File: config.mk
export PLATFORM = ihp-sg13g2
export DESIGN_NAME = pipeline_ctrl
export DESIGN_NICKNAME = d
export VERILOG_FILES = /design/src/rtl/pipeline_ctrl_pkg.sv /design/src/rtl/pipeline_ctrl_fwd_select.sv /design/src/rtl/pipeline_ctrl.sv
export SDC_FILE = /design/constraint.sdc
export NUM_CORES = 1
export LEC_CHECK = 0
export ABC_AREA = 1
export BUFFER_PORTS_ARGS = -buffer_cell sg13g2_buf_4
export CORE_MARGIN = 35
export CORE_UTILIZATION = 54
export CTS_CLUSTER_DIAMETER = 120
export DETAILED_ROUTE_END_ITERATION = 12
export GPL_TIMING_DRIVEN = 1
export PLACE_DENSITY = 0.87
export SYNTH_ARGS = -nofsm -noshare
export SYNTH_HDL_FRONTEND = slang
export SYNTH_SLANG_ARGS = --single-unit
File: constraint.sdc
create_clock -name CLK -period 1.37 [get_ports CLK]
set_input_delay 0.274 -clock CLK [delete_from_list [all_inputs] [get_ports CLK]]
set_output_delay 0.274 -clock CLK [all_outputs]
set_load 0.02 [all_outputs]
File: src/rtl/pipeline_ctrl_pkg.sv
// Shared types for the pipeline hazard controller: forwarding selects and the
// per-stage destination-register shadow entry.
package pipeline_ctrl_pkg;

  localparam int unsigned REG_ADDR_W = 5;

  typedef enum logic [1:0] {
    FWD_RF  = 2'd0,
    FWD_MEM = 2'd1,
    FWD_WB  = 2'd2
  } fwd_sel_t;

  typedef struct packed {
    logic                  valid;
    logic [REG_ADDR_W-1:0] rd;
    logic                  reg_write;
    logic                  is_load;
  } hazard_entry_t;

  // x0 is hard-wired to zero, so a write to it never creates a dependency.
  function automatic logic is_writing(input hazard_entry_t e);
    return e.valid && e.reg_write && (e.rd != '0);
  endfunction

endpackage

File: src/rtl/pipeline_ctrl_fwd_select.sv
// Operand forwarding select for one source register, resolved against the
// instructions that will sit in MEM and WB when this source reaches EX.
module pipeline_ctrl_fwd_select
  import pipeline_ctrl_pkg::*;
(
  input  logic [REG_ADDR_W-1:0] i_src,
  input  logic                  i_uses,
  input  hazard_entry_t         i_ex,
  input  hazard_entry_t         i_mem,
  output fwd_sel_t              o_sel
);

  logic w_unused;
  assign w_unused = ^{i_ex.is_load, i_mem.is_load};

  logic w_hit_ex;
  logic w_hit_mem;

  assign w_hit_ex  = is_writing(i_ex)  && (i_ex.rd  == i_src);
  assign w_hit_mem = is_writing(i_mem) && (i_mem.rd == i_src);

  // The EX entry is the younger producer, so it takes precedence.
  always_comb begin
    o_sel = FWD_RF;
    if (i_uses && (i_src != '0)) begin
      if (w_hit_ex) begin
        o_sel = FWD_MEM;
      end else if (w_hit_mem) begin
        o_sel = FWD_WB;
      end
    end
  end

endmodule

File: src/rtl/pipeline_ctrl.sv
// Hazard and sequencing controller for the 5-stage pipeline: stalls, flushes,
// memory-wait freezes and registered EX-stage forwarding selects.
module pipeline_ctrl #(
  parameter int unsigned REG_ADDR_W = 5
) (
  input  logic                  CLK,
  input  logic                  rst,
  input  logic                  id_valid,
  input  logic [REG_ADDR_W-1:0] id_rs1,
  input  logic [REG_ADDR_W-1:0] id_rs2,
  input  logic                  id_uses_rs1,
  input  logic                  id_uses_rs2,
  input  logic [REG_ADDR_W-1:0] id_rd,
  input  logic                  id_reg_write,
  input  logic                  id_is_load,
  input  logic                  ex_redirect,
  input  logic                  mem_busy,
  output logic                  pc_en,
  output logic                  if_id_en,
  output logic                  if_id_flush,
  output logic                  id_ex_bubble,
  output logic [1:0]            fwd_a,
  output logic [1:0]            fwd_b,
  output logic                  stall
);

  import pipeline_ctrl_pkg::*;

  hazard_entry_t r_ex;
  hazard_entry_t r_mem;
  hazard_entry_t r_wb;
  fwd_sel_t      r_fwd_a;
  fwd_sel_t      r_fwd_b;

  hazard_entry_t w_id_entry;
  fwd_sel_t      w_sel_a;
  fwd_sel_t      w_sel_b;
  logic          w_rs1_hit;
  logic          w_rs2_hit;
  logic          w_load_use;

  // WB is tracked for completeness of the shadow; the write-before-read
  // register file makes it irrelevant to hazard decisions.
  logic w_unused_wb;
  assign w_unused_wb = ^r_wb;

  assign w_id_entry = '{
    valid:     id_valid,
    rd:        id_rd,
    reg_write: id_reg_write,
    is_load:   id_is_load
  };

  assign w_rs1_hit  = id_uses_rs1 && (id_rs1 == r_ex.rd);
  assign w_rs2_hit  = id_uses_rs2 && (id_rs2 == r_ex.rd);
  assign w_load_use = is_writing(r_ex) && r_ex.is_load && id_valid && (w_rs1_hit || w_rs2_hit);

  pipeline_ctrl_fwd_select u_fwd_a (
    .i_src  (id_rs1),
    .i_uses (id_uses_rs1),
    .i_ex   (r_ex),
    .i_mem  (r_mem),
    .o_sel  (w_sel_a)
  );

  pipeline_ctrl_fwd_select u_fwd_b (
    .i_src  (id_rs2),
    .i_uses (id_uses_rs2),
    .i_ex   (r_ex),
    .i_mem  (r_mem),
    .o_sel  (w_sel_b)
  );

  always_comb begin
    pc_en        = 1'b1;
    if_id_en     = 1'b1;
    if_id_flush  = 1'b0;
    id_ex_bubble = 1'b0;
    stall        = 1'b0;
    if (rst) begin
      pc_en        = 1'b0;
      if_id_en     = 1'b0;
      if_id_flush  = 1'b1;
      id_ex_bubble = 1'b1;
    end else if (mem_busy) begin
      pc_en    = 1'b0;
      if_id_en = 1'b0;
    end else if (ex_redirect) begin
      // The wrong-path ID instruction is dropped even if it was load-use stalled.
      if_id_flush  = 1'b1;
      id_ex_bubble = 1'b1;
    end else if (w_load_use) begin
      pc_en        = 1'b0;
      if_id_en     = 1'b0;
      id_ex_bubble = 1'b1;
      stall        = 1'b1;
    end
  end

  always_ff @(posedge CLK) begin
    if (rst) begin
      r_ex    <= '0;
      r_mem   <= '0;
      r_wb    <= '0;
      r_fwd_a <= FWD_RF;
      r_fwd_b <= FWD_RF;
    end else if (!mem_busy) begin
      r_wb  <= r_mem;
      r_mem <= r_ex;
      if (id_ex_bubble) begin
        r_ex    <= '0;
        r_fwd_a <= FWD_RF;
        r_fwd_b <= FWD_RF;
      end else begin
        r_ex    <= w_id_entry;
        r_fwd_a <= w_sel_a;
        r_fwd_b <= w_sel_b;
      end
    end
  end

  assign fwd_a = r_fwd_a;
  assign fwd_b = r_fwd_b;

endmodule

Word-level counts from Yosys, hierarchy flattened
Index checks and enable logic that the tools add are counted.

operators by class
  equal/unequal tests = 6
  reduce and logical (&&, ||, !) cells = 20
  muxes and demuxes = 23

operators with widths
  cell                 count
  5-bit equality test  6
  5-bit nonzero test   4
  2-bit two-way mux    8
  1-bit logical AND    15
  1-bit two-way mux    14
  8-bit two-way mux    1
  1-bit logical OR     1

word-level totals
  output and inout bits = 9
  bits of input ports = 24
  register bits after elaboration = 19

Longest topological paths before layout
Gate-level depths: netlist (run 1).

  depth in word-level cells = 10
  gate-level depth with buffers = 9
  depth with buffers taken out = 8

Modules after synthesis
From an unflattened synthesis (run 1), not the netlist that was laid out.

second synthesis, totals
  cells, all modules = 243
  area total of the unflattened synthesis = 2901.2 um^2

by module, submodules not included
  module                    area an instance (um^2)  seq. area each (um^2)  times used  cells an instance
  pipeline_ctrl             2066.6                   979.8                  1           149
  pipeline_ctrl_fwd_select  417.3                    0.0                    2           47

Worst setup path before layout (run 1)
Ideal clock, no wire load.

  path type = register -> output
  start point = register r_ex[5] (netlist name)
  end point = output pc_en
  setup slack = 0.009 ns
  arrival time = 1.087 ns
  stages on the path, launching flop included = 9
  buffers on the path = 1
  path through = dfrbpq_1 > nor3_1 > nand3_1 > nand2b_1 > nor2_1 > nand2_2 > nor2_1 > nor3_1 > buf_1

on the way
  longest elaborated chain between the ends = 9

ends and longest elaborated chain
  what                                line                     RTL
  from (decl)                         pipeline_ctrl.sv:29      hazard_entry_t r_ex;
  from (signal assigned)              pipeline_ctrl.sv:115     r_ex <= w_id_entry;
  5-bit nonzero test                  pipeline_ctrl_pkg.sv:22  return e.valid && e.reg_write && (e.rd != '0);
  1-bit logical AND                   pipeline_ctrl_pkg.sv:22
  1-bit logical AND (2 in a row)      pipeline_ctrl.sv:56      assign w_load_use = is_writing(r_ex) && r_ex.is_load && id_valid && (w_rs1_hit || w_rs2_hit);
  1-bit logical AND (*)               pipeline_ctrl.sv:56
  1-bit two-way mux (*) (4 in a row)  --
  to (decl)                           pipeline_ctrl.sv:18      output logic pc_en,

Every way passes the cells marked *; elsewhere a longest branch is shown, timed or not.

Worst setup path in the final report (run 1)
  start point = register r_ex[6] (netlist name)
  end point = output if_id_en

on the way
  longest elaborated chain between the ends = 9

ends and longest elaborated chain
  what                            line                     RTL
  5-bit nonzero test              pipeline_ctrl_pkg.sv:22
  1-bit logical AND               pipeline_ctrl_pkg.sv:22
  1-bit logical AND (2 in a row)  pipeline_ctrl.sv:56
  1-bit logical AND (*)           pipeline_ctrl.sv:56
  1-bit two-way mux (*)           pipeline_ctrl.sv:92      end else if (w_load_use) begin
  1-bit two-way mux (*)           pipeline_ctrl.sv:88      end else if (ex_redirect) begin
  1-bit two-way mux (*)           pipeline_ctrl.sv:85      end else if (mem_busy) begin
  1-bit two-way mux (*)           pipeline_ctrl.sv:80      if (rst) begin
  to (decl)                       pipeline_ctrl.sv:19      output logic if_id_en,

Marked as above.

==> qor.yml, run 1 <==
run_status:
  run_status: "finished, violations left"
  violations: "setup timing"
timing:
  finalHoldViolCount: 0
  finalCriticalPeriod_ps: 1410
  rsz0062_at_grt: "true"
  skew_ps: 8.84
  worstMarginPinSlew_ps: 216
  tns_ps: -113
  setup_ws_ps: -38.9
  fmax_mhz: 710
  period_share_pct: 103
  drv_fanout: 0
  slew_headroom_pct: 91.4
  timing.hold.ws_ps: 270
  finalSetupViolCount: 3
  slew_viol_final: 0
clock_tree:
  htreeDepth: 2
  cts.path.max_buffers: 2
  clock_sinks: 19
  cts_made_buffers: 5
  cts_hold_buf: 0
  cts_tree: "done"
  clk_latency_ps: 190
  ctsRootBufferMaster: "buf_2"
  cts.clk_slew.worst_paths_ps: 50
critical_path:
  crit_path_start_kind: "register"
  cp-end-kind: "primary output"
  critical_path_required_ps: 1100
  critical_path.max_stage_delay_ps: 210
  critPathMaxFanout: 4
  cp.arrival_ps: 1130
  critPathKind: "register to primary output"
  slowest_stage: "dfrbpq_2"
  crit_chain: "buf_1, nor3_1, nand3_1, nand2b_1, nor2_1, nand2_2, nor2_2, nor3_2, buf_4"
die:
  taps: 0
  design.die.area_um2: 18200
  dieWidth_um: 135
  rows: 16
  core_um2: 3890
  boundaryPins: 33
  initial_utilization_pct: 58.2
  die_h_um: 135
route:
  first_pass_iters: 4
  vias: 1383
  wirelength_um: 5630
  drc: 0
  drt_iter0_markers: 111
  via_per_inst: 5.89
  routedWlPerCell_um: 23.9
  antenna_left: 0
global_route:
  antenna_found_initial: 0
  grt_pass1_vias: 1277
  overflow: 0
  grt_max_degree: 9
  grt_pass1_wl_um: 8510
  grt_usage_pct: 4.25
placed_design:
  post-dp-hpwl_um: 4550
  dpl.cell_count: 217
  port_buffers: 32
  place.gp.congestion: 0.521
  placed_area_um2: 2850
cells_and_area:
  layout-drive-gt1-share_pct: 21.3
  finalInstanceArea_um2: 3030
  fin_cells: 235
  layout.nets: 260
  syn_to_final_growth_pct: 33.8
  antenna_cells: 0
power:
  power_mw: 1.14
  cellPowerDensity_nw_per_um2: 375
  p_leak_nw: 72.6
  ir_drop_v: 0.00263
job:
  drv_cap: 0
hold_path:
  hold_class: "input port to register"
logic_synthesis:
  ys_ff_latch: 19
  syn_avg_cell_area_um2: 13.9
  synthDistinctLibCells: 21
  synthCells: 163
  ys_seq_area_share_pct: 41.1
  syn_area_um2: 2260
  ys_warn_count: 1
==> worst paths after layout <==
| path | slack, ps | depth (start not counted) | to | startpoint |
|---|---|---|---|---|
| setup / recovery | -40 | 9 | if_id_en | r_ex[6]$_SDFFE_PP0N_ |
| hold / removal | 270 | 3 | r_ex[1]$_SDFFE_PP0N_ | id_reg_write |
| setup reg to reg | 100 | 11 | fwd_a[0]$_SDFFE_PP0N_ | r_ex[2]$_SDFFE_PP0N_ |
| hold reg to reg | 300 | 2 | r_mem[7]$_SDFFE_PP0N_ | r_mem[7]$_SDFFE_PP0N_ |
==> layout by cell type (no fill, tap or decap) <==
master,count
buf_8,1
nor2b_2,1
nor4_2,1
xor2_1,10
nand2b_1,2
dfrbpq_1,14
inv_1,15
nor2_1,9
nand2_2,3
buf_4,31
buf_1,24
buf_2,5
nor3_1,5
xnor2_1,5
nor2_2,2
tiehi,19
dfrbpq_2,5
and2_1,1
a21oi_1,22
nor4_1,4
nor3_2,1
nand3_1,8
nand4_1,10
nand2_1,25
o21ai_1,12
==> registers in the layout, indices dropped and copies added, names as in the netlist <==
name	flops
fwd_a	2
r_mem	7
fwd_b	2
r_ex	8
==> final cells by class <==
cell class | instances | area [um2]
clock inverter | 1 | 5.44
sequential | 19 | 940
inverter | 14 | 76.2
multi-input combinational | 121 | 1180
tie | 19 | 138
fill | 170 | 862
timing repair buffer | 56 | 648
clock buffer | 5 | 45.4
==> power breakdown <==
group	internal (mW)	total (mW)	switching, mW
combinational	0.0807	0.165	0.0843
sequential	0.769	0.781	0.0124
clock	0.0747	0.191	0.116
==> routing by layer <==
layer	wire, um	vias to the layer above	GRT usage, %
Metal4	380	0	0
Metal1	-	690	-
Metal2	2910	608	11.1
Metal5	0	-	0
Metal3	2330	85	6.42
==> stage by stage <==
stage               utilization [%]  setup slack [ps]
floorplan                         -              8.85
global placement               73.2              50.6
detailed placement             73.2              28.6
CTS                            76.7             -11.3
global route                   77.8              -156
finish                         77.8             -38.9
==> worst max-delay path, delay by kind of cell (launching register included) <==
| family | cells | cell delay (ps) |
|---|---|---|
| flops | 1 | 210 |
| buf+inv | 2 | 220 |
| simple gates | 7 | 500 |
==> synth_stat cells <==
master	number	area share (%)
a21oi_1	22	8.8
and2_1	1	0.40
buf_4	1	0.64
xnor2_1	5	3.2
nand4_1	10	4.8
nor3_1	6	2.4
nor2_1	10	3.2
nand3_1	8	3.2
tiehi	1	0.32
nand2_2	2	0.96
xor2_1	10	6.4
nor2_2	1	0.48
nor2b_2	1	0.56
buf_1	5	1.6
dfrbpq_1	19	41
o21ai_1	12	4.8
nor4_1	5	2.4
nand2b_1	2	0.80
nand2_1	26	8.3
buf_8	2	2.1
inv_1	14	3.4
==> timing repair <==
action / in CTS / in global routing
endpoints found under the setup margin: 4 / 4
pin swaps: 1 / 1
resized for setup: 7 / 3
setup buffers: 8 / 4
==> logic make-up (layout without fill, tap and decap cells) <==
group / after synthesis / count (layout) / synth area share, %
simple gates: 72 / 72 / 27.6
flops: 19 / 19 / 41.1
other cells: 1 / 19 / 0.321
buf+inv: 22 / 76 / 7.70
compound gates: 34 / 34 / 13.6
xor+xnor: 15 / 15 / 9.62
Note: power is estimated with default switching activity, not from simulation.
==> inputs of run 2 (changes only) <==
==> constraint.sdc (replaced) <==
create_clock -name CLK -period 1.5 [get_ports CLK]
set_input_delay 0.3 -clock CLK [delete_from_list [all_inputs] [get_ports CLK]]
set_output_delay 0.3 -clock CLK [all_outputs]
set_load 0.02 [all_outputs]
==> run 2 against run 1 <==
Net effect: the flow now finishes without violations; via count fell by 8.7%; sequential cell count did not move; non-clock buffer count fell by 12; combinational power fell by 13%; largest cell class unchanged; largest power group unchanged; highest routed layer unchanged.
==> qor.yml, run 2 (synthesis gave the netlist of run 1 again) <==
cells_and_area:
  top_regs: "r_ex: 8 flops, r_mem: 7 flops"
  layout_commonest_cell: "buf_4"
  layout-drive-gt1-share_pct: 22.9
  layout.nets: 248
  antenna_cells: 0
  most-common-layout-cells: "buf_4, nand2_1, a21oi_1"
  largest_reg_flops: 8
  top_register: "r_ex"
  syn_to_final_growth_pct: 30.2
global_route:
  grt_max_degree: 9
  grt_pass1_wl_um: 8010
  overflow: 0
  antenna_found_initial: 0
  grt_usage_pct: 4.00
  grt_pass1_vias: 1252
power:
  cellPowerDensity_nw_per_um2: 351
  ir_drop_v: 0.00198
  p_leak_nw: 74.1
timing:
  slew_headroom_pct: 88.9
  skew_ps: 7.40
  tns_ps: 0
  period_share_pct: 97.1
  finalSetupViolCount: 0
  worstMarginPinSlew_ps: 277
  slew_viol_final: 0
  rsz0062_at_grt: "true"
  drv_fanout: 0
  setup_ws_ps: 43.3
  finalCriticalPeriod_ps: 1460
  finalHoldViolCount: 0
  fmax_mhz: 686
route:
  vias: 1262
  via_per_inst: 5.66
  drc: 0
  routed-wl-metal3_um: 2300
  antenna_left: 0
  wl_metal2_um: 2720
  first_pass_iters: 4
  routedWlPerCell_um: 23.4
  wirelength_um: 5210
  drt_iter0_markers: 150
  metal4_length_um: 186
run_status:
  run_status: "complete, no violations"
clock_tree:
  cts.path.max_buffers: 2
  cts_tree: "done"
  htreeDepth: 2
  cts.clk_slew.worst_paths_ps: 60
  clk_latency_ps: 200
  cts_hold_buf: 0
  cts_made_buffers: 5
  clock_sinks: 19
  ctsRootBufferMaster: "buf_2"
hold_path:
  hold_class: "input port to register"
  whs_path_depth: 3
  min_to: "r_ex[0]$_SDFFE_PP0N_"
  min-delay-start: "id_is_load"
critical_path:
  crit_path_start_kind: "register"
  critPathKind: "register to primary output"
  cp-end-kind: "primary output"
  cp.arrival_ps: 1160
  reg2regPathDepth: 8
  r2r-end: "r_ex[6]$_SDFFE_PP0N_"
  regToRegStartpoint: "r_ex[6]$_SDFFE_PP0N_"
  critical_path_required_ps: 1200
  critPathMaxFanout: 5
  rrSetupSlack_ps: 370
die:
  core_um2: 3890
  taps: 0
  dieWidth_um: 135
  initial_utilization_pct: 58.2
  design.die.area_um2: 18200
  rows: 16
  die_h_um: 135
  boundaryPins: 33
placed_design:
  port_buffers: 32
  place_ws_ps: 99.7
  post-dp-hpwl_um: 4470
  place.gp.congestion: 0.524
job:
  drv_cap: 0
run 2: worst max-delay path by stage:
stage                                    start  slack (ps)    end
after floorplan                      id_rs2[1]          90  pc_en
after global placement               id_rs2[0]         120  stall
after detailed placement             id_rs2[4]         100  stall
after CTS                 r_ex[4]$_SDFFE_PP0N_           9  stall
after global routing      r_ex[6]$_SDFFE_PP0N_         -70  stall
final                     r_ex[6]$_SDFFE_PP0N_          40  stall
run 2: routing by layer:
layer	global-route usage [%]	share of wire, %	vias to the layer above
Metal1	-	-	664
Metal2	9.79	52	549
Metal3	6.55	44	49
Metal4	0	3.6	0
Metal5	0	0	-
run 2: power breakdown:
| group | total, mW | switching, mW | internal [mW] |
|---|---|---|---|
| combinational | 0.143 | 0.0733 | 0.0696 |
| sequential | 0.713 | 0.0113 | 0.702 |
| clock | 0.177 | 0.109 | 0.0682 |
| total | 1.03 | 0.194 | 0.840 |
run 2: layout make-up:
type	instances	area, um2
tie	19	138
fill	191	943
clock buffer	5	45.4
clock inverter	1	5.44
sequential	19	940
timing repair buffer	44	561
multi-input combinational	121	1180
inverter	14	76.2
run 2: per-stage QoR:
| step | hold slack [ps] | util, % | area (um2) | cells | power (mW) |
|---|---|---|---|---|---|
| after detailed placement | 287 | 73.0 | 2840 | 216 | 0.860 |
| final | 288 | 75.7 | 2950 | 223 | 1.03 |
| after CTS | 275 | 74.6 | 2900 | 222 | 1.04 |
| after global routing | 264 | 75.7 | 2950 | 223 | 1.07 |
| after floorplan | 270 | - | 2390 | 181 | 0.800 |
| after global placement | 282 | 73.0 | 2840 | 216 | 0.854 |
run 2: what timing repair did:
item | CTS | global route
resized for setup | 4 | 7
endpoints found under the setup margin | 3 | 4
setup buffers | 0 | 1
run 2: critical path, cell delays in order (launching register included):
cell	delay, ps
dfrbpq_2	230
xnor2_1	100
nand2_1	80
nor2b_2	60
nand3_1	100
nand2_2	60
nand2_2	80
nor4_2	100
buf_4	140
==> inputs of run 3 (changes only) <==
--- a/config.mk
+++ b/config.mk
@@ -5,14 +5,14 @@
 export SDC_FILE = /design/constraint.sdc
 export NUM_CORES = 1
 export LEC_CHECK = 0
-export ABC_AREA = 1
-export BUFFER_PORTS_ARGS = -buffer_cell sg13g2_buf_4
-export CORE_MARGIN = 35
-export CORE_UTILIZATION = 54
+export ABC_AREA = 0
+export CORE_MARGIN = 20
+export CORE_UTILIZATION = 55
 export CTS_CLUSTER_DIAMETER = 120
 export DETAILED_ROUTE_END_ITERATION = 12
+export DONT_BUFFER_PORTS = 1
 export GPL_TIMING_DRIVEN = 1
-export PLACE_DENSITY = 0.87
+export PLACE_DENSITY = 0.79
 export SYNTH_ARGS = -nofsm -noshare
 export SYNTH_HDL_FRONTEND = slang
 export SYNTH_SLANG_ARGS = --single-unit
==> run 3 against run 2 <==
Net effect: setup slack lost 25 ps; register-to-register slack got worse by 180 ps; area after synthesis fell by 4.4%; critical endpoint is now pc_en.
==> qor.yml, run 3 <==
route:
  drt_iter0_markers: 125
  drc: 0
  vias: 1059
  antenna_left: 0
  wirelength_um: 4350
  first_pass_iters: 4
  via_per_inst: 6.19
  routedWlPerCell_um: 25.5
cells_and_area:
  fill_cells: 185
  layout.nets: 196
  layout-drive-gt1-share_pct: 11.7
  top_register: "r_ex"
  finish.utilization_pct: 67.8
  antenna_cells: 0
  largest_reg_flops: 8
  finalInstanceArea_um2: 2400
  syn_to_final_growth_pct: 10.9
  top_regs: "r_ex: 8 flops, r_mem: 7 flops"
  most-common-layout-cells: "nand2_1, tiehi, dfrbpq_1"
  layout_commonest_cell: "nand2_1"
logic_synthesis:
  ys_ff_latch: 19
  synth-main-ff-cell: "dfrbpq_1"
  ys_seq_area_share_pct: 43.0
  yosysMostFrequentCell: "nand2_1"
  syn_area_um2: 2160
  ys_warn_count: 1
  synthDistinctLibCells: 25
  synthTopCellsByCount: "nand2_1, dfrbpq_1, o21ai_1, xor2_1, xnor2_1"
  syn_avg_cell_area_um2: 15.3
  synth_top_area_cell: "dfrbpq_1"
  synthCells: 141
  synth.top_cell.area_share_pct: 43.0
  synthTopCellsByArea: "dfrbpq_1, nand2_1, xor2_1"
timing:
  rsz0062_at_grt: "true"
  finalCriticalPeriod_ps: 1480
  timing.hold.ws_ps: 147
  finalHoldViolCount: 0
  slew_headroom_pct: 90.7
  period_share_pct: 98.8
  worstMarginPinSlew_ps: 232
  skew_ps: 16.2
  fmax_mhz: 675
  slew_viol_final: 0
  tns_ps: 0
  finalSetupViolCount: 0
  drv_fanout: 0
placed_design:
  post-dp-hpwl_um: 3540
  placed_area_um2: 2270
  place.gp.congestion: 0.525
  port_buffers: 0
critical_path:
  critPathMaxFanout: 5
  critical_path_required_ps: 1200
  cp.arrival_ps: 1180
  critPathKind: "register to primary output"
  cp-end-kind: "primary output"
  crit_path_start_kind: "register"
clock_tree:
  ctsRootBufferMaster: "buf_2"
  clk_latency_ps: 200
  cts_hold_buf: 0
  cts_made_buffers: 5
  htreeDepth: 2
  cts.path.max_buffers: 2
  cts.clk_slew.worst_paths_ps: 70
  clock_sinks: 19
  cts_tree: "done"
power:
  ir_drop_v: 0.0126
  power_mw: 0.963
  p_leak_nw: 78.9
  cellPowerDensity_nw_per_um2: 401
global_route:
  grt_pass1_vias: 1064
  antenna_found_initial: 0
  grt_max_degree: 12
  grt_pass1_wl_um: 7010
  overflow: 0
  grt_usage_pct: 6.14
run_status:
  run_status: "complete, no violations"
die:
  boundaryPins: 33
  initial_utilization_pct: 61.1
  design.die.area_um2: 10500
  die_h_um: 103
  dieWidth_um: 103
  taps: 0
  rows: 15
  core_um2: 3540
job:
  drv_cap: 0
hold_path:
  hold_class: "input port to register"
## run 3: cell types whose count changed after synthesis, moves of 3 or more
| cell | before | now |
|---|---|---|
| a21oi_1 | 22 | 8 |
| xnor2_1 | 5 | 9 |
| nor2_1 | 10 | 1 |
| nand4_1 | 10 | 5 |
| nand2_1 | 26 | 35 |
| inv_1 | 14 | 2 |
| and3_1 | 0 | 3 |
| and2_1 | 1 | 4 |
| nand3_1 | 8 | 4 |
## run 3: cell type report
cell class	count	area [um2]	area share, %
clock buffer	5	45.4	1.89
clock inverter	1	5.44	0.227
inverter	2	10.9	0.454
multi-input combinational	113	1150	48.1
sequential	19	940	39.2
tie	19	138	5.75
timing repair buffer	12	105	4.39
## run 3: power by group
| group | switching (mW) | internal, mW |
|---|---|---|
| clock | 0.113 | 0.0685 |
| sequential | 0.00944 | 0.696 |
| combinational | 0.0414 | 0.0338 |
| total | 0.164 | 0.798 |
## run 3: what timing repair did
item                       in CTS  in global routing
gates resized for setup         5                  8
setup endpoints to repair       4                  4
setup buffers                   1                  3
pin swaps                       2                  4
## run 3: path summary, 6_finish.rpt
check,start,endpoint,slack (ps),depth (start not counted)
setup / recovery,r_ex[5]$_SDFFE_PP0N_,pc_en,20,6
hold / removal,rst,r_mem[1]$_SDFFE_PP0N_,150,1
setup reg to reg,r_ex[5]$_SDFFE_PP0N_,fwd_b[0]$_SDFFE_PP0N_,190,7
hold reg to reg,r_mem[1]$_SDFFE_PP0N_,r_mem[1]$_SDFFE_PP0N_,300,2
## run 3: critical path, stage by stage, from the launching register on
cell and delay (ps):
dfrbpq_2 230, xor2_1 120, nor4_2 180, a22oi_1 180, nor3_2 140, nor3_2 60, buf_8 90
## run 3: cells by family after synthesis
kind of cell	after synthesis	synth area share, %
flip-flops	19	43.0
other	1	0.336
AND/OR/NAND/NOR	69	28.4
buffers and inverters	8	4.11
XOR/XNOR	21	14.1
AO/OA/AOI/OAI	23	10.1
## run 3: per-layer routing
layer | track usage [%] | wire (um)
Metal5 | 0 | 2
Metal4 | 0.914 | 304
Metal3 | 9.47 | 1920
Metal2 | 15.0 | 2130
## run 3: per-stage QoR
stage	std cells	setup WS, ps
finish	171	18.7
global route	171	-67.0
CTS	168	5.86
detailed placement	161	91.8
global placement	161	107
floorplan	159	108
